This run uses the ASAP7 PDK with modified .lib files. The gates' delay, capacitance and power values were changed, so the results differ from those of the original ASAP7. The other PDK files (.lef, .gds, wire RC) are unchanged.

File: src/rtl/ofmap_buf_ctrl_pkg.sv
`default_nettype none
// ============================================================================
// ofmap_buf_ctrl_pkg : shared defaults and read-credit helper for ofmap buffer
// Rev 1.0
// ============================================================================
package ofmap_buf_ctrl_pkg;

   localparam int SRAM_NUM_DEF = 4;
   localparam int ADDR_W_DEF = 7;
   localparam int DATA_W_DEF = 8;
   localparam int DEPTH_DEF  = 128;
   localparam int FIFO_DEPTH = 2;

   // A new read may be issued only if every beat already owed to the FIFO,
   // plus this one, still fits after the pop happening this cycle.
   function automatic logic rd_credit_ok(input logic [1:0] occ,
                                         input logic       pend_a,
                                         input logic       pend_b,
                                         input logic       pop);
      logic [2:0] used;
      used = {1'b0, occ} + {2'b00, pend_a} + {2'b00, pend_b};
      return (used - {2'b00, pop}) < 3'(FIFO_DEPTH);
   endfunction

endpackage
`default_nettype wire

File: src/rtl/ofmap_out_fifo.sv
`default_nettype none
// ============================================================================
// ofmap_out_fifo : 2-entry synchronous FIFO with push/pop and occupancy
// Rev 1.0
// ============================================================================
module ofmap_out_fifo #(
   parameter int WIDTH = 32
) (
   input  logic             clk,
   input  logic             rst,
   input  logic             push,
   input  logic [WIDTH-1:0] push_data,
   input  logic             pop,
   output logic [WIDTH-1:0] head,
   output logic [1:0]       occ,
   output logic             empty
);

   logic [WIDTH-1:0] r_mem [2];
   logic             r_wr_idx;
   logic             r_rd_idx;
   logic [1:0]       r_occ;
   logic             w_push;
   logic             w_pop;

   assign w_pop  = pop & (r_occ != 2'd0);
   assign w_push = push & ((r_occ != 2'd2) | w_pop);

   always_ff @(posedge clk) begin
      if (rst) begin
         for (int i = 0; i < 2; i++) r_mem[i] <= '0;
         r_wr_idx <= 1'b0;
         r_rd_idx <= 1'b0;
         r_occ    <= 2'd0;
      end else begin
         if (w_push) begin
            r_mem[r_wr_idx] <= push_data;
            r_wr_idx        <= ~r_wr_idx;
         end
         if (w_pop) r_rd_idx <= ~r_rd_idx;
         r_occ <= r_occ + {1'b0, w_push} - {1'b0, w_pop};
      end
   end

   assign head  = r_mem[r_rd_idx];
   assign occ   = r_occ;
   assign empty = (r_occ == 2'd0);

endmodule
`default_nettype wire

File: src/rtl/ofmap_buf_ctrl.sv
`default_nettype none
// ============================================================================
// ofmap_buf_ctrl : writes one frame of PE results into the ofmap SRAM banks,
//                  then streams it back out in order.          Rev 1.0
// ============================================================================
module ofmap_buf_ctrl
   import ofmap_buf_ctrl_pkg::*;
#(
   parameter int NUM_BANK = SRAM_NUM_DEF,
   parameter int ADDR_W   = ADDR_W_DEF,
   parameter int DATA_W   = DATA_W_DEF,
   parameter int DEPTH    = DEPTH_DEF
) (
   input  logic                       clk,
   input  logic                       rst,
   input  logic                       start,
   input  logic [ADDR_W:0]            cfg_len,
   output logic                       busy,
   output logic                       done,
   input  logic                       in_valid,
   output logic                       in_ready,
   input  logic [NUM_BANK*DATA_W-1:0] in_data,
   input  logic [NUM_BANK-1:0]        in_strb,
   output logic                       out_valid,
   input  logic                       out_ready,
   output logic [NUM_BANK*DATA_W-1:0] out_data,
   output logic                       sram_cen,
   output logic [NUM_BANK-1:0]        sram_wen,
   output logic [NUM_BANK*ADDR_W-1:0] sram_a,
   output logic [NUM_BANK*DATA_W-1:0] sram_d,
   input  logic [NUM_BANK*DATA_W-1:0] sram_q
);

   localparam logic [1:0] S_IDLE  = 2'd0;
   localparam logic [1:0] S_WRITE = 2'd1;
   localparam logic [1:0] S_READ  = 2'd2;
   localparam logic [1:0] S_DONE  = 2'd3;

   localparam logic [ADDR_W:0] ONE     = (ADDR_W+1)'(1);
   localparam logic [ADDR_W:0] MAX_LEN = (ADDR_W+1)'(DEPTH);

   logic [1:0]                 r_state;
   logic [1:0]                 w_state_nxt;
   logic [ADDR_W:0]            r_len;
   logic [ADDR_W:0]            r_wr_ptr;
   logic [ADDR_W:0]            r_rd_ptr;
   logic [ADDR_W:0]            r_pop_cnt;
   logic                       r_rd_pend_a;
   logic                       r_rd_pend_b;
   logic                       r_sram_cen;
   logic [NUM_BANK-1:0]        r_sram_wen;
   logic [NUM_BANK*ADDR_W-1:0] r_sram_a;
   logic [NUM_BANK*DATA_W-1:0] r_sram_d;

   logic                       w_in_ready;
   logic                       w_wr_fire;
   logic                       w_wr_last;
   logic                       w_pop;
   logic                       w_rd_last;
   logic                       w_rd_issue;
   logic                       w_start_ok;
   logic [1:0]                 w_occ;
   logic                       w_fifo_empty;

   assign w_start_ok = (r_state == S_IDLE) && start;
   assign w_wr_fire  = in_valid && w_in_ready;
   assign w_wr_last  = w_wr_fire && (r_wr_ptr == r_len - ONE);
   assign w_pop      = !w_fifo_empty && out_ready;
   assign w_rd_last  = w_pop && (r_pop_cnt == r_len - ONE);
   assign w_rd_issue = (r_state == S_READ) && (r_rd_ptr < r_len)
                       && rd_credit_ok(w_occ, r_rd_pend_a, r_rd_pend_b, w_pop);

   always_ff @(posedge clk) begin
      if (rst) r_state <= S_IDLE;
      else     r_state <= w_state_nxt;
   end

   always_comb begin
      w_state_nxt = r_state;
      case (r_state)
         S_IDLE:  if (start) w_state_nxt = (cfg_len == '0) ? S_DONE : S_WRITE;
         S_WRITE: if (w_wr_last) w_state_nxt = S_READ;
         S_READ:  if (w_rd_last) w_state_nxt = S_DONE;
         S_DONE:  w_state_nxt = S_IDLE;
         default: w_state_nxt = S_IDLE;
      endcase
   end

   always_comb begin
      busy       = 1'b0;
      done       = 1'b0;
      w_in_ready = 1'b0;
      case (r_state)
         S_WRITE: begin busy = 1'b1; w_in_ready = 1'b1; end
         S_READ:  busy = 1'b1;
         S_DONE:  begin busy = 1'b1; done = 1'b1; end
         default: ;
      endcase
   end

   assign in_ready = w_in_ready;

   // SRAM port is idle (cen/wen high) unless a write or read is launched;
   // address and data keep their last values across idle cycles.
   always_ff @(posedge clk) begin
      if (rst) begin
         r_len       <= '0;
         r_wr_ptr    <= '0;
         r_rd_ptr    <= '0;
         r_pop_cnt   <= '0;
         r_rd_pend_a <= 1'b0;
         r_rd_pend_b <= 1'b0;
         r_sram_cen  <= 1'b1;
         r_sram_wen  <= '1;
         r_sram_a    <= '0;
         r_sram_d    <= '0;
      end else begin
         r_sram_cen <= 1'b1;
         r_sram_wen <= '1;
         if (w_start_ok) begin
            r_len     <= (cfg_len > MAX_LEN) ? MAX_LEN : cfg_len;
            r_wr_ptr  <= '0;
            r_rd_ptr  <= '0;
            r_pop_cnt <= '0;
         end
         if (w_wr_fire) begin
            r_sram_cen <= 1'b0;
            r_sram_wen <= ~in_strb;
            r_sram_a   <= {NUM_BANK{r_wr_ptr[ADDR_W-1:0]}};
            r_sram_d   <= in_data;
            r_wr_ptr   <= r_wr_ptr + ONE;
         end
         if (w_rd_issue) begin
            r_sram_cen <= 1'b0;
            r_sram_a   <= {NUM_BANK{r_rd_ptr[ADDR_W-1:0]}};
            r_rd_ptr   <= r_rd_ptr + ONE;
         end
         r_rd_pend_a <= w_rd_issue;
         r_rd_pend_b <= r_rd_pend_a;
         if (w_pop) r_pop_cnt <= r_pop_cnt + ONE;
      end
   end

   assign sram_cen = r_sram_cen;
   assign sram_wen = r_sram_wen;
   assign sram_a   = r_sram_a;
   assign sram_d   = r_sram_d;

   ofmap_out_fifo #(
      .WIDTH (NUM_BANK*DATA_W)
   ) u_out_fifo (
      .clk       (clk),
      .rst       (rst),
      .push      (r_rd_pend_b),
      .push_data (sram_q),
      .pop       (w_pop),
      .head      (out_data),
      .occ       (w_occ),
      .empty     (w_fifo_empty)
   );

   assign out_valid = !w_fifo_empty;

endmodule
`default_nettype wire

File: config.mk
export PLATFORM = asap7
export DESIGN_NAME = ofmap_buf_ctrl
export DESIGN_NICKNAME = d
export VERILOG_FILES = /design/src/rtl/ofmap_buf_ctrl_pkg.sv /design/src/rtl/ofmap_out_fifo.sv /design/src/rtl/ofmap_buf_ctrl.sv
export SDC_FILE = /design/constraint.sdc
export NUM_CORES = 1
export LEC_CHECK = 0
export ABC_AREA = 0
export BC_NLDM_LIB_FILES = /design/modified/asap7sc7p5t_AO_RVT_FF_nldm_211120.lib /design/modified/asap7sc7p5t_INVBUF_RVT_FF_nldm_220122.lib /design/modified/asap7sc7p5t_OA_RVT_FF_nldm_211120.lib /design/modified/asap7sc7p5t_SIMPLE_RVT_FF_nldm_211120.lib /design/modified/asap7sc7p5t_SEQ_RVT_FF_nldm_220123.lib
export BUFFER_PORTS_ARGS = -buffer_cell BUFx2_ASAP7_75t_R
export CORE_AREA = 3 3 16.8 17
export CORNER = BC
export CTS_BUF_LIST = BUFx4_ASAP7_75t_R
export CTS_CLUSTER_DIAMETER = 30
export DETAILED_ROUTE_END_ITERATION = 12
export DIE_AREA = 0 0 19.8 20
export MAX_ROUTING_LAYER = M5
export PLACE_DENSITY = 0.93
export SYNTH_ARGS = -nofsm -noshare
export SYNTH_HDL_FRONTEND = slang
export SYNTH_SLANG_ARGS = --single-unit
File: constraint.sdc
# times in ps, capacitances in fF
create_clock -name clk -period 330 [get_ports clk]
set_clock_uncertainty 5 [all_clocks]
set_input_delay 33 -clock clk [delete_from_list [all_inputs] [get_ports clk]]
set_output_delay 33 -clock clk [all_outputs]
set_load 1 [all_outputs]
File: asap7_excerpts/config.mk
# Some lines of asap7/config.mk
# A value set with ?= is a default, which the design's own settings replace.
export DONT_USE_CELLS          = *x1p*_ASAP7* *xp*_ASAP7*
export DONT_USE_CELLS          += SDF* ICG*
export PLACE_DENSITY ?= 0.60
export MIN_ROUTING_LAYER       ?= M2
export MIN_CLK_ROUTING_LAYER   ?= M4
export MAX_ROUTING_LAYER       ?= M7
File: asap7_excerpts/tech.lef
# Some lines of asap7/lef/asap7_tech_1x_201209.lef
LAYER M2
  TYPE ROUTING ;
  DIRECTION HORIZONTAL ;
  WIDTH 0.018 ;
  PITCH 0.045 0.036 ;
END M2
LAYER M3
  TYPE ROUTING ;
  DIRECTION VERTICAL ;
  PITCH 0.036 ;
  WIDTH 0.018 ;
END M3
LAYER M4
  TYPE ROUTING ;
  DIRECTION HORIZONTAL ;
  PITCH 0.048 ;
  WIDTH 0.024 ;
END M4
LAYER M5
  TYPE ROUTING ;
  DIRECTION VERTICAL ;
  PITCH 0.048 ;
  WIDTH 0.024 ;
END M5
LAYER M6
  TYPE ROUTING ;
  DIRECTION HORIZONTAL ;
  PITCH 0.064 ;
  WIDTH 0.032 ;
END M6
LAYER M7
  TYPE ROUTING ;
  DIRECTION VERTICAL ;
  PITCH 0.064 ;
  WIDTH 0.032 ;
  TYPE ROUTING ;
  DIRECTION VERTICAL ;
END M7
# Some lines of asap7/lef/asap7sc7p5t_28_R_1x_220121a.lef
SITE asap7sc7p5t
  CLASS CORE ;
  SIZE 0.054 BY 0.270 ;
END asap7sc7p5t
File: asap7_excerpts/setRC.tcl
# Some lines of asap7/setRC.tcl
# Resistance in kohm and capacitance in fF, per um of wire. Final timing uses extracted values instead.
set_layer_rc -layer M2 -resistance 4.62311E-02 -capacitance 1.84542E-01
set_layer_rc -layer M3 -resistance 3.63251E-02 -capacitance 1.53955E-01
set_layer_rc -layer M4 -resistance 2.03083E-02 -capacitance 1.89434E-01
set_layer_rc -layer M5 -resistance 1.93005E-02 -capacitance 1.71593E-01
set_layer_rc -layer M6 -resistance 1.18619E-02 -capacitance 1.76146E-01
set_layer_rc -layer M7 -resistance 1.25311E-02 -capacitance 1.47030E-01
set_wire_rc -signal -resistance 3.23151E-02 -capacitance 1.73323E-01
set_wire_rc -clock -resistance 5.13971E-02 -capacitance 1.44549E-01
File: asap7_excerpts/modified/cells.lib
/* modified .lib (not the original values) */
/* Excerpt of the modified library that the flow read. It holds, for a selection of cell families,
   the type with the most total area after synthesis (run 1). It also covers part of the worst setup
   path after layout (run 1). Some of that path's arcs have their delay table, with only the index
   points near the path's slews and loads. Of an arc's conditions, only those that set its delay on
   the path are kept. The other tables are samples, cut to their first index points. Units and
   nominal conditions, the same in each file, are given once. Everything else is left out. */
/* /design/modified/asap7sc7p5t_AO_RVT_FF_nldm_211120.lib (modified) */
library (asap7sc7p5t_AO_RVT_FF_nldm_211120) {
  delay_model : table_lookup;
  capacitive_load_unit (1,ff);
  leakage_power_unit : "1pW";
  time_unit : "1ps";
  voltage_unit : "1V";
  nom_voltage : 0.77;
  lu_table_template (delay_template_7x7_x1) {
    variable_1 : input_net_transition;
    variable_2 : total_output_net_capacitance;
  }
  cell (AO22x1_ASAP7_75t_R) {
    area : 0.13122;
    leakage_power () {
      value : 93.4409;
    }
    pin (Y) {
      direction : output;
      function : "(A1 * A2) + (B1 * B2)";
      max_capacitance : 46.08;
      timing () {
        related_pin : "A1";
        timing_sense : positive_unate;
        timing_type : combinational;
        cell_rise (delay_template_7x7_x1) {
          index_1 ("5, 10, 20");
          index_2 ("0.72, 1.44");
          values ( \
            "11.6835, 13.5518", \
            "12.4074, 14.2733", \
            "13.7752, 15.6499" \
          );
        }
      }
    }
    pin (A1) {
      direction : input;
      capacitance : 0.369458;
    }
    pin (A2) {
      direction : input;
      capacitance : 0.401473;
    }
    pin (B1) {
      direction : input;
      capacitance : 0.391143;
    }
    pin (B2) {
      direction : input;
      capacitance : 0.414855;
    }
  }
}
/* /design/modified/asap7sc7p5t_INVBUF_RVT_FF_nldm_220122.lib (modified) */
library (asap7sc7p5t_INVBUF_RVT_FF_nldm_211120) {
  lu_table_template (delay_template_7x7_x1) {
    variable_1 : input_net_transition;
    variable_2 : total_output_net_capacitance;
  }
  power_lut_template (power_template_7x7_x1) {
    variable_1 : input_transition_time;
    variable_2 : total_output_net_capacitance;
  }
  cell (BUFx2_ASAP7_75t_R) {
    area : 0.0729;
    leakage_power () {
      value : 71.3225;
    }
    pin (Y) {
      direction : output;
      function : "A";
      max_capacitance : 92.16;
      timing () {
        related_pin : "A";
        timing_sense : positive_unate;
        timing_type : combinational;
        cell_rise (delay_template_7x7_x1) {
          index_1 ("5, 10");
          index_2 ("1.44, 2.88, 5.76");
          values ( \
            "11.0364, 13.0254, 16.5523", \
            "12.3625, 14.3464, 17.8755" \
          );
        }
      }
    }
    pin (A) {
      direction : input;
      capacitance : 0.663598;
    }
  }
  cell (BUFx3_ASAP7_75t_R) {
    area : 0.08748;
    pin (Y) {
      direction : output;
      function : "A";
      max_capacitance : 92.16;
      timing () {
        related_pin : "A";
        timing_sense : positive_unate;
        timing_type : combinational;
        cell_fall (delay_template_7x7_x1) {
          index_1 ("80, 160");
          index_2 ("11.52, 23.04");
          values ( \
            "32.5228, 40.4313", \
            "40.8024, 48.7589" \
          );
        }
      }
    }
    pin (A) {
      direction : input;
      capacitance : 0.79754;
    }
  }
  cell (INVx1_ASAP7_75t_R) {
    area : 0.04374;
    leakage_power () {
      value : 41.7487;
    }
    pin (Y) {
      direction : output;
      function : "!A";
      max_capacitance : 46.08;
      timing () {
        related_pin : "A";
        timing_sense : negative_unate;
        timing_type : combinational;
        cell_rise (delay_template_7x7_x1) {
          index_1 ("5, 10, 20");
          index_2 ("0.72, 1.44, 2.88");
          values ( \
            "5.09658, 7.03448, 10.8292", \
            "6.54694, 8.68469, 12.4623", \
            "8.59948, 11.4391, 15.9136" \
          );
        }
      }
      internal_power () {
        related_pin : "A";
        rise_power (power_template_7x7_x1) {
          index_1 ("5, 10, 20");
          index_2 ("0.72, 1.44, 2.88");
          values ( \
            "0.142064, 0.146313, 0.149799", \
            "0.136783, 0.13934, 0.141928", \
            "0.138628, 0.139627, 0.14046" \
          );
        }
      }
    }
    pin (A) {
      direction : input;
      capacitance : 0.711065;
    }
  }
}
/* /design/modified/asap7sc7p5t_OA_RVT_FF_nldm_211120.lib (modified) */
library (asap7sc7p5t_OA_RVT_FF_nldm_211120) {
  lu_table_template (delay_template_7x7_x1) {
    variable_1 : input_net_transition;
    variable_2 : total_output_net_capacitance;
  }
  power_lut_template (power_template_7x7_x1) {
    variable_1 : input_transition_time;
    variable_2 : total_output_net_capacitance;
  }
  cell (OA21x2_ASAP7_75t_R) {
    area : 0.10206;
    leakage_power () {
      value : 157.463;
    }
    pin (Y) {
      direction : output;
      function : "(A1 * B) + (A2 * B)";
      max_capacitance : 92.16;
      timing () {
        related_pin : "B";
        timing_sense : positive_unate;
        timing_type : combinational;
        when : "(A1 * !A2)";
        cell_rise (delay_template_7x7_x1) {
          index_1 ("5, 10, 20, 40");
          index_2 ("1.44, 2.88");
          values ( \
            "11.6788, 13.5155", \
            "12.3399, 14.1754", \
            "13.6308, 15.4637", \
            "15.6334, 17.5141" \
          );
        }
      }
      internal_power () {
        related_pin : "B";
        when : "(!A1 * A2)";
        rise_power (power_template_7x7_x1) {
          index_1 ("5, 10");
          index_2 ("1.44, 2.88, 5.76");
          values ( \
            "0.205623, 0.215139, 0.225743", \
            "0.200036, 0.20892, 0.220087" \
          );
        }
      }
    }
    pin (A1) {
      direction : input;
      capacitance : 0.649275;
    }
    pin (A2) {
      direction : input;
      capacitance : 0.680915;
    }
    pin (B) {
      direction : input;
      capacitance : 0.668137;
    }
  }
}
/* /design/modified/asap7sc7p5t_SIMPLE_RVT_FF_nldm_211120.lib (modified) */
library (asap7sc7p5t_SIMPLE_RVT_FF_nldm_250407) {
  lu_table_template (delay_template_7x7) {
    variable_1 : input_net_transition;
    variable_2 : total_output_net_capacitance;
  }
  cell (AND2x2_ASAP7_75t_R) {
    area : 0.08748;
    cell_leakage_power : 123.376;
    leakage_power () {
      value : 123.376;
    }
    pin (Y) {
      direction : output;
      function : "(A * B)";
      max_capacitance : 92.16;
      timing () {
        related_pin : "A";
        timing_sense : positive_unate;
        timing_type : combinational;
        cell_rise (delay_template_7x7) {
          index_1 ("5, 10");
          index_2 ("1.44, 2.88");
          values ( \
            "11.7278, 13.736", \
            "12.5106, 14.5169" \
          );
        }
      }
    }
    pin (A) {
      direction : input;
      capacitance : 0.463732;
    }
    pin (B) {
      direction : input;
      capacitance : 0.473149;
    }
  }
  cell (NAND2x1_ASAP7_75t_R) {
    area : 0.08748;
    cell_leakage_power : 66.4507;
    leakage_power () {
      value : 66.4507;
    }
    pin (Y) {
      direction : output;
      function : "(!A) + (!B)";
      max_capacitance : 46.08;
      timing () {
        related_pin : "B";
        timing_sense : negative_unate;
        timing_type : combinational;
        cell_rise (delay_template_7x7) {
          index_1 ("20, 40");
          index_2 ("0.72, 1.44");
          values ( \
            "9.84528, 12.5832", \
            "13.0631, 16.6502" \
          );
        }
      }
    }
    pin (A) {
      direction : input;
      capacitance : 1.34872;
    }
    pin (B) {
      direction : input;
      capacitance : 1.35069;
    }
  }
  cell (NOR2x1_ASAP7_75t_R) {
    area : 0.08748;
    cell_leakage_power : 46.3316;
    leakage_power () {
      value : 46.3316;
    }
    pin (Y) {
      direction : output;
      function : "(!A * !B)";
      max_capacitance : 46.08;
      timing () {
        related_pin : "A";
        timing_sense : negative_unate;
        timing_type : combinational;
        cell_rise (delay_template_7x7) {
          index_1 ("5, 10, 20");
          index_2 ("0.72, 1.44");
          values ( \
            "7.34494, 9.38989", \
            "8.66425, 10.7745", \
            "10.3639, 12.8799" \
          );
        }
      }
    }
    pin (A) {
      direction : input;
      capacitance : 1.28554;
    }
    pin (B) {
      direction : input;
      capacitance : 1.30294;
    }
  }
  cell (OR2x2_ASAP7_75t_R) {
    area : 0.08748;
    cell_leakage_power : 113.207;
    leakage_power () {
      value : 113.207;
    }
    pin (Y) {
      direction : output;
      function : "(A) + (B)";
      max_capacitance : 92.16;
      timing () {
        related_pin : "A";
        timing_sense : positive_unate;
        timing_type : combinational;
        cell_rise (delay_template_7x7) {
          index_1 ("5, 10, 20");
          index_2 ("1.44, 2.88");
          values ( \
            "11.8555, 13.8104", \
            "13.1509, 15.1007", \
            "15.5923, 17.542" \
          );
        }
      }
    }
    pin (A) {
      direction : input;
      capacitance : 0.488001;
    }
    pin (B) {
      direction : input;
      capacitance : 0.486236;
    }
  }
  cell (XNOR2x2_ASAP7_75t_R) {
    area : 0.16038;
    cell_leakage_power : 148.19;
    leakage_power () {
      value : 148.19;
    }
    pin (Y) {
      direction : output;
      function : "(A * B) + (!A * !B)";
      max_capacitance : 92.16;
      timing () {
        related_pin : "A";
        timing_sense : non_unate;
        timing_type : combinational;
        cell_rise (delay_template_7x7) {
          index_1 ("5, 10");
          index_2 ("1.44, 2.88");
          values ( \
            "12.6485, 14.0316", \
            "13.3533, 14.7397" \
          );
        }
      }
    }
    pin (A) {
      direction : input;
      capacitance : 0.887437;
    }
    pin (B) {
      direction : input;
      capacitance : 0.831759;
    }
  }
}
/* /design/modified/asap7sc7p5t_SEQ_RVT_FF_nldm_220123.lib (modified) */
library (asap7sc7p5t_SEQ_RVT_FF_nldm_220123) {
  lu_table_template (delay_template_7x7) {
    variable_1 : input_net_transition;
    variable_2 : total_output_net_capacitance;
  }
  power_lut_template (passive_power_template_7x1) {
    variable_1 : input_transition_time;
  }
  cell (DFFHQNx1_ASAP7_75t_R) {
    area : 0.2916;
    leakage_power () {
      value : 147.684;
    }
    pin (QN) {
      direction : output;
      function : "IQN";
      max_capacitance : 46.08;
      timing () {
        related_pin : "CLK";
        timing_sense : non_unate;
        timing_type : rising_edge;
        cell_fall (delay_template_7x7) {
          index_1 ("10, 20");
          index_2 ("11.52, 23.04");
          values ( \
            "52.0392, 73.3127", \
            "54.1788, 75.4296" \
          );
        }
      }
    }
    pin (CLK) {
      direction : input;
      capacitance : 0.443708;
      internal_power () {
        when : "(!D * !QN)";
        fall_power (passive_power_template_7x1) {
          index_1 ("5, 10, 20");
          values ( \
            "0.905123, 0.897817, 0.891314" \
          );
        }
      }
    }
    pin (D) {
      direction : input;
      capacitance : 0.528147;
    }
    ff (IQN,IQNN) {
      clocked_on : "CLK";
      next_state : "!D";
    }
  }
}
Results with the modified .lib:
Yosys cells after proc, flatten, opt, wreduce, memory -nomap -nowiden
Memories as Yosys holds them, arrays and structs flattened. A register that Yosys moved wholly into a read port is not among the register bits.
Cells that the tools add are included.
{ "classes": {"add_sub_neg": 9, "magnitude_cmp": 3, "eq_ne": 9, "muxes": 27, "bitwise": 7, "n_reduce_logical": 20} }
{ "op_table": {"columns": ["cell", "n"], "rows": [
  ["two-way mux 28 bit", 2],
  ["two-way mux 8 bit", 5],
  ["two-way mux 32 bit", 1],
  ["OR reduction 32 bit", 1],
  ["adder 8 x 1 -> 8 bit (second input constant)", 3],
  ["== test 8 bit", 2],
  ["two-way mux 1 bit", 14],
  ["nonzero test 2 bit", 5],
  ["greater-than comparator 8 bit (second input constant)", 1],
  ["logical NOT 8 bit", 1],
  ["< comparator 8 bit", 1],
  ["two-way mux 2 bit", 4],
  ["!= test 2 bit (second input constant)", 4],
  ["one-hot mux 2 bit (4 select lines)", 1],
  ["subtractor 8 x 1 -> 8 bit (second input constant)", 1],
  ["logical AND 1 bit", 7],
  ["== test 2 bit (second input constant)", 2],
  ["logical NOT 2 bit", 2],
  ["inverter 4 bit", 1],
  ["adder 2 x 1 -> 3 bit", 1],
  ["adder 3 x 1 -> 3 bit", 1],
  ["< comparator 3 x 2 -> 1 bit (second input constant)", 1],
  ["inverter 1 bit", 3],
  ["AND reduction 3 bit", 1],
  ["other kinds (9)", 10]
]} }
{ "word_totals": {"reg_bits": 105, "mem_bits_rw": 64, "inputBits": 81, "out_inout_bits": 101, "wordCells": 90, "memories": 1} }
{ "mem_list": {"columns": ["memory", "words", "width", "rd", "rd_clocked_by_memory_dff", "wr", "line", "rtl"], "rows": [
  ["u_out_fifo.r_mem", 2, 32, 1, 1, 2, "ofmap_out_fifo.sv:19", "logic [WIDTH-1:0] r_mem [2];"]
]} }

Depth between registers and ports, before layout
Gate-level depths: netlist (run 1).
{ "logic_depth": {"depth_word": 11, "mapped_depth": 9, "ltp_nobuf": 6} }

By module
Synthesis (run 1) repeated with hierarchy kept, for this count alone.
{ "hier_totals": {"hier_cells": 931, "hier_area_um2": 113.855} }
{ "by_module_without_submodules": {"columns": ["module", "n_inst", "cells_per_inst", "area_each_um2", "seq_area_each_um2"], "rows": [
  ["ofmap_buf_ctrl", 1, 550, 65.493, 23.328],
  ["ofmap_out_fifo", 1, 381, 48.362, 20.120]
]} }

Worst setup path before layout (run 1)
OpenSTA, ideal clock, no wires.
{ "synth_path": {"kind": "input port to flip-flop", "startpoint": "in out_ready", "endpoint": "mem u_out_fifo.r_mem[1][3]", "arrival_ps": 164.7, "required_time_ps": 313.4, "setup_slack_ps": 148.7, "cell_stages": 9, "path_cell_list": "BUFx2 INVx1 NAND2x1 OAI21x1 OR3x1 BUFx2 BUFx2 OAI21x1 OA21x2"} }
{ "synth_lines": {"columns": ["element", "line", "rtl"], "rows": [
  ["start: declaration", "ofmap_buf_ctrl.sv:25", "input logic out_ready,"],
  ["end: declaration", "ofmap_out_fifo.sv:19", null]
]} }

The excerpt's cells in the synthesized netlist (run 1)
{ "synth_cell_usage": {"columns": ["cell", "n", "total_area_um2"], "rows": [
  ["DFFHQNx1", 149, 43.448],
  ["OA21x2", 86, 8.777],
  ["INVx1", 147, 6.430],
  ["NAND2x1", 62, 5.424],
  ["BUFx2", 74, 5.395],
  ["AO22x1", 36, 4.724],
  ["OR2x2", 37, 3.237],
  ["XNOR2x2", 17, 2.726],
  ["AND2x2", 26, 2.274],
  ["NOR2x1", 25, 2.187],
  ["BUFx3", 2, 0.175],
  ["other types (28)", 230, 26.492],
  ["all cells", 891, 111.289]
]} }

Slew, load and delay along the final worst setup path (run 1)
With extracted wires. A load is pins plus wire; the timer also models wire resistance, so a delay can differ from the table's value at that load.
{ "layout_path_start": {"kind": "flip-flop to output port", "launch_clock_arrival_ps": 48.4} }
{ "layout_arcs": {"columns": ["cell", "pins", "edges", "wire_delay_in_ps", "input_slew_ps", "fanout", "load_cap_fF", "cell_delay_ps", "t_out_ps"], "rows": [
  ["DFFHQNx1", "CLK to QN", "rise to fall", 0.0, 16.6, 17, 20.58, 66.5, 114.9],
  ["BUFx3", "A to Y", "fall to fall", 7.2, 95.1, 16, 18.07, 36.6, 158.7],
  ["NAND2x1", "B to Y", "fall to rise", 4.7, 35.5, 1, 1.03, 13.8, 177.2],
  ["OA21x2", "B to Y", "rise to rise", 0.1, 15.2, 1, 0.79, 12.2, 189.5],
  ["BUFx2", "A to Y", "rise to rise", 0.1, 5.4, 1, 1.38, 11.0, 200.5]
]} }
{ "layout_path_end": {"arrival_ps": 200.7, "required_time_ps": 292.0, "setup_slack_ps": 91.3} }

Results with the modified .lib:
==> results.cfg, run 1 <==
[placed_design]
routabilityCongestion = 0.598
port_buffers = 181
place_ws_ps = 114
dp_hpwl_um = 1930

[flow_run]
drv_cap = 0

[final_layout]
syn_to_final_growth_pct = 18.6
nets = 1186
final.fill_count = 857
antenna_cells = 0
layout-drive-gt1-share_pct = 47.5

[setup_path]
path_buf_inv = 2
cpPeakStageDelay_ps = 66
endpoint_kind = output pin
arrival_ps = 201
cp.required_ps = 292
worstSetupStartpointType = flip-flop
crit_path_top_delay_cell = DFFHQNx1
path_delay_family = flip-flops
critPathKind = flip-flop to output pin
r2r_cells = 6
path_depth = 4
crit_fanout = 17
crit_chain = BUFx3 > NAND2x1 > OA21x2 > BUFx2
r2r-start = u_out_fifo.occ[0]

[logic_synthesis]
syn_inst = 891
ys_warn_count = 1
yosys.cell_types.count = 39
ys_seq_elements = 149
synth_fp_nets = 972
syn-cell-area_um2 = 111
ys_seq_area_share_pct = 39.0
syn_avg_cell_area_um2 = 0.125

[timing]
finalCriticalPeriod_ps = 239
fmax_mhz = 4190
fin_setup_tns_ps = 0
fin_crit_sh_pct = 72.3
report.final.setup_viol = 0
final_hold_viol_count = 0
layout_setup_ws_ps = 91.3
rsz0062_at_grt = no
worst_pin_slew_ps = 115
drv_slew = 0
maxSlewHeadroom_pct = 64.2

[detailed_routing]
vias_per_cell = 7.01
drt-initial-drc-count = 168
drc = 0
routed_wl_um = 2650
wl_per_cell_um = 2.18
drt.antenna.violating_nets = 0
vias = 8539
dr.pass1.iters = 4

[clocking]
clockBufferDepth = 2
clk_latency_ps = 49
clk_pin_slew_ps = 17
ctsResizeCount = 0
clock_sinks = 149
cts_buffers = 17
cts_tree = done
htree_levels = 4
cts-root-buf = BUFx4

[pwr]
combPwrFrac_pct = 16.7
switching_share_pct = 27.5
powerDensity_nw_per_um2 = 11800
p_clk_share_pct = 24.6
power.leakage_nw = 93.8
switchingPower_w = 0.000427
seqPwrFrac_pct = 58.7
intPower_w = 0.00112
vdd_drop_max_uv = 3490

[global_routing]
track_usage_pct = 10.2
grt_max_degree = 64
grt_pass1_wl_um = 4060
grt_pass1_vias = 7847
grt_overflow = 0

[floorplanning]
fp.dieW_um = 19.8
pin_count = 182
die_area_um2 = 396
dieHeight_um = 20
core_um2 = 186
start_util_pct = 59.9
std_cell_rows = 50

[min_path]
hold_start = sram_q[3]
worstHoldPathType = primary input to flip-flop
hold_path_depth = 3

[status]
status = completed
## worst min-delay path: stages
cell    delay, ps
BUFx2          10
BUFx2          11
OA21x2         11
## layout make-up
| type | instances | area [µm²] | share of cell area [%] |
|---|---|---|---|
| Timing Repair Buffer | 274 | 20.2 | 15.3 |
| Sequential cell | 149 | 43.4 | 32.9 |
| Clock inverter | 15 | 1.85 | 1.40 |
| Inverter | 147 | 6.43 | 4.87 |
| Clock buffer | 17 | 1.74 | 1.31 |
| Tap cell | 100 | 2.92 | 2.21 |
| Multi-Input combinational cell | 516 | 55.4 | 42.0 |
## power groups by stage
stage                     Sequential, W  Combinational [W]  Clock, W
after floorplan                0.000935           0.000194         0
after global routing           0.000911           0.000271  0.000406
after detailed placement       0.000942           0.000240         0
after global placement         0.000941           0.000238         0
after CTS                      0.000911           0.000257  0.000386
final                          0.000911           0.000259  0.000382
## cell usage in the layout (no fill, tap or decap), drive strengths merged, types with 4 or more instances in the layout
cell / instances
XNOR2: 17
AND3: 25
NOR2: 25
AO221: 5
OR5: 5
NAND2: 62
AO32: 8
AND4: 10
BUF: 291
DFFHQN: 149
INV: 160
OR2: 37
OA211: 40
AND5: 5
OA21: 86
AOI21: 16
AO22: 36
OAI21: 39
AND2: 27
XOR2: 5
OR4: 12
OR3: 25
AOI211: 4
AO21: 12
## cells in the mapped netlist (all sizes together)
master | n | share of area, %
NOR3 | 3 | 0.43
OA22 | 1 | 0.13
NAND2 | 62 | 4.9
OAI22 | 3 | 0.39
OR4 | 12 | 1.1
AO31 | 1 | 0.21
AND4 | 10 | 0.96
AOI211 | 4 | 0.63
OA21 | 86 | 7.9
AO22 | 36 | 4.2
OR2 | 37 | 2.9
AND2 | 27 | 2.2
AOI21 | 16 | 1.7
INV | 147 | 5.8
AO221 | 5 | 0.66
OA33 | 1 | 0.13
OR3 | 25 | 2.0
AND5 | 5 | 0.68
NOR2 | 25 | 2.0
OR5 | 5 | 0.52
NAND3 | 1 | 0.14
AND3 | 25 | 2.0
DFFHQN | 149 | 39
XOR2 | 5 | 0.72
AOI22 | 2 | 0.26
OAI21 | 39 | 4.1
AO21 | 12 | 0.94
OA31 | 3 | 0.59
XNOR2 | 17 | 2.4
BUF | 79 | 5.4
OA211 | 40 | 4.2
AO32 | 8 | 0.84
## worst paths after layout
check	to	slack, ps
worst max-delay path	out_data[12]	91
worst min-delay path	u_out_fifo.r_mem[1][3]	3
worst max register to register	u_out_fifo.r_mem[1][29]	123
worst min register to register	r_rd_pend_b	28
## stage by stage
step | power [W] | instances | hold slack (ps) | area, µm² | utilization, %
final | 0.00155 | 1218 | 3.14 | 132 | 71.0
after detailed placement | 0.00118 | 1102 | 27.6 | 122 | 65.8
after CTS | 0.00155 | 1215 | 0.408 | 132 | 70.9
after floorplan | 0.00113 | 891 | 25.4 | 111 | -
after global placement | 0.00118 | 1102 | 27.8 | 122 | 65.8
after global routing | 0.00159 | 1218 | 0.149 | 132 | 71.0
## sequential cells by signal (all words and copies together), names as in the netlist, named ones only
register	flops
r_state	2
r_pop_cnt	8
sram_wen	4
sram_cen	1
u_out_fifo.r_mem	64
r_rd_pend_b	1
r_len	8
sram_a	7
r_wr_ptr	8
r_rd_pend_a	1
sram_d	32
u_out_fifo.r_rd_idx	1
r_rd_ptr	8
u_out_fifo.r_wr_idx	1
u_out_fifo.occ	2
## metal layers
layer  routed length (µm)  vias up  GRT usage (%)
M4                    288      134           3.01
M6                      0        0              -
M3                   1280      556           15.8
M7                      0        -              -
M1                      -     3390              -
M2                    909     4459           15.9
M5                    172        0           3.47
## cell families after synthesis
group / after synthesis / synth area share, %
AO/OA/AOI/OAI: 257 / 26.9
buffers and inverters: 226 / 11.2
XOR/XNOR: 22 / 3.17
AND/OR/NAND/NOR: 237 / 19.7
flip-flops: 149 / 39.0
## repair_timing
item,CTS,global route
hold buffers,81,3
hold endpoints to repair,76,3
setup buffers,0,0
No activity file was read; power rests on OpenSTA's default activity.
==> run 2, diff against run 1 <==
CORE_AREA = 3 3 17.1 17.3   (was 3 3 16.8 17)
DIE_AREA = 0 0 20.1 20.3   (was 0 0 19.8 20)
PLACE_DENSITY = 0.9   (was 0.93)
clock period = 220 ps   (was 330 ps; I/O delays follow)
Results with the modified .lib:
==> results.cfg, run 2 (synthesis gave the netlist of run 1 again) <==
[final_layout]
top_register = u_out_fifo.r_mem
layout-drive-gt1-share_pct = 52.8
final_cells = 1350
largest_reg_flops = 64
nets = 1314
final_cell_mix = 382 x BUFx2, 149 x DFFHQNx1, 148 x INVx1
final_cell_area_um2 = 141
antenna_cells = 0
final.fill_count = 849
final_common_cell = BUFx2
syn_to_final_growth_pct = 26.9

[clocking]
clk_pin_slew_ps = 17
ctsHoldBuffers = 192
clockBufferDepth = 2
clk_latency_ps = 49
cts_buffers = 17
cts-root-buf = BUFx4
htree_levels = 4
cts_tree = done
ctsResizeCount = 0
clock_sinks = 149
cts_setup_buffers = 0

[setup_path]
crit_chain = BUFx6f > NAND2x1 > OA21x2 > BUFx2
arrival_ps = 198
rrSetupSlack_ps = 27
timing.rr.end = r_state[0]
cpPeakStageDelay_ps = 31
r2r-start = r_len[2]
crit_fanout = 64
endpoint_kind = output pin
path_delay_family = buffers and inverters
crit_path_top_delay_cell = DFFHQNx1
critPathKind = flip-flop to output pin
path_buf_inv = 2
worstSetupStartpointType = flip-flop
r2r_cells = 6
cp.required_ps = 193

[min_path]
hold_path_end = sram_wen[2]
hold_path_depth = 5
hold_start = in_strb[2]
worstHoldPathType = primary input to flip-flop

[placed_design]
port_buffers = 181
placed_cell_area_um2 = 124
dp_hpwl_um = 1940
routabilityCongestion = 0.616
placed_cells = 1117

[timing]
final_hold_viol_count = 0
maxSlewHeadroom_pct = 52.7
report.final.setup_viol = 3
fmax_mhz = 4440
worst_pin_slew_ps = 151
drv_slew = 0
fin_crit_sh_pct = 102
finalCriticalPeriod_ps = 225
layout_setup_ws_ps = -5.47
rsz0062_at_grt = no

[detailed_routing]
dr.pass1.iters = 4
drt.antenna.violating_nets = 0
vias = 9231
drc = 0
wl_per_cell_um = 2.17
drt-initial-drc-count = 223
routed_wl_um = 2930
vias_per_cell = 6.84

[floorplanning]
die_area_um2 = 408
pin_count = 182
core_um2 = 197
dieHeight_um = 20.3
std_cell_rows = 52
fp.dieW_um = 20.1
start_util_pct = 56.5

[global_routing]
track_usage_pct = 10.8
grt_overflow = 0
grt_max_degree = 65
grt_pass1_vias = 8616
grt_pass1_wl_um = 4460

[pwr]
power.leakage_nw = 100
powerDensity_nw_per_um2 = 16400
vdd_drop_max_uv = 5890

[status]
status = finished with violations
violations = setup timing

[flow_run]
drv_cap = 0
run 2: cell count changes in the layout (fill, tap and decap cells not counted), sizes merged:
cell / delta
INV: +1
BUF: +129
CKINVDC: -2
run 2: worst max-delay path by stage:
stage | endpoint | cells past startpoint | from | slack [ps]
2_1_floorplan | r_state[0] | 7 | r_len[4] | 40
3_3_place_gp | r_state[0] | 6 | r_len[2] | 35
3_5_place_dp | r_state[0] | 6 | r_len[2] | 32
4_1_cts | out_data[4] | 4 | flip-flop | 29
5_1_grt | out_data[8] | 4 | flip-flop | 8
6_report | out_data[8] | 4 | flip-flop | -5
run 2: stage by stage:
step | hold slack [ps] | total power, W | worst slack [ps] | TNS [ps] | util [%]
5_1_grt | 0.273 | 0.00237 | 7.81 | 0 | 71.7
4_1_cts | 0.0206 | 0.00232 | 29.0 | 0 | 71.3
3_5_place_dp | 24.9 | 0.00178 | 31.6 | 0 | 62.7
6_report | 1.95 | 0.00232 | -5.47 | -12.3 | 71.7
3_3_place_gp | 24.7 | 0.00178 | 35.3 | 0 | 62.7
2_1_floorplan | 14.4 | 0.00169 | 39.9 | 0 | -
run 2: routing by layer:
layer / vias to the layer above / routed length (µm) / track usage [%]
M5: 0 / 178 / 2.91
M2: 4817 / 951 / 16.4
M4: 148 / 293 / 2.45
M1: 3646 / - / -
M6: 0 / 0 / -
M3: 620 / 1500 / 18.4
M7: - / 0 / -
run 2: final cells by class:
type,instances,area [µm²],area share [%]
inverter,147,6.43,4.55
multi-input combinational,516,55.4,39.2
tap,104,3.03,2.15
timing repair buffer,402,30.0,21.2
sequential,149,43.4,30.8
clock buffer,18,1.84,1.30
clock inverter,14,1.09,0.774
run 2: worst register-to-register path, delay by kind of cell (launching register included):
| family | cells | stage delay (ps) |
|---|---|---|
| AND/OR/NAND/NOR | 5 | 121 |
| AO/OA/AOI/OAI | 1 | 17 |
| flip-flops | 1 | 46 |
run 2: where the power goes:
group	switching [W]	leakage [nW]	internal, W
Clock	0.000373	2.10	0.000156
Combinational	0.000221	74.1	0.000209
Sequential	0.0000266	23.8	0.00134
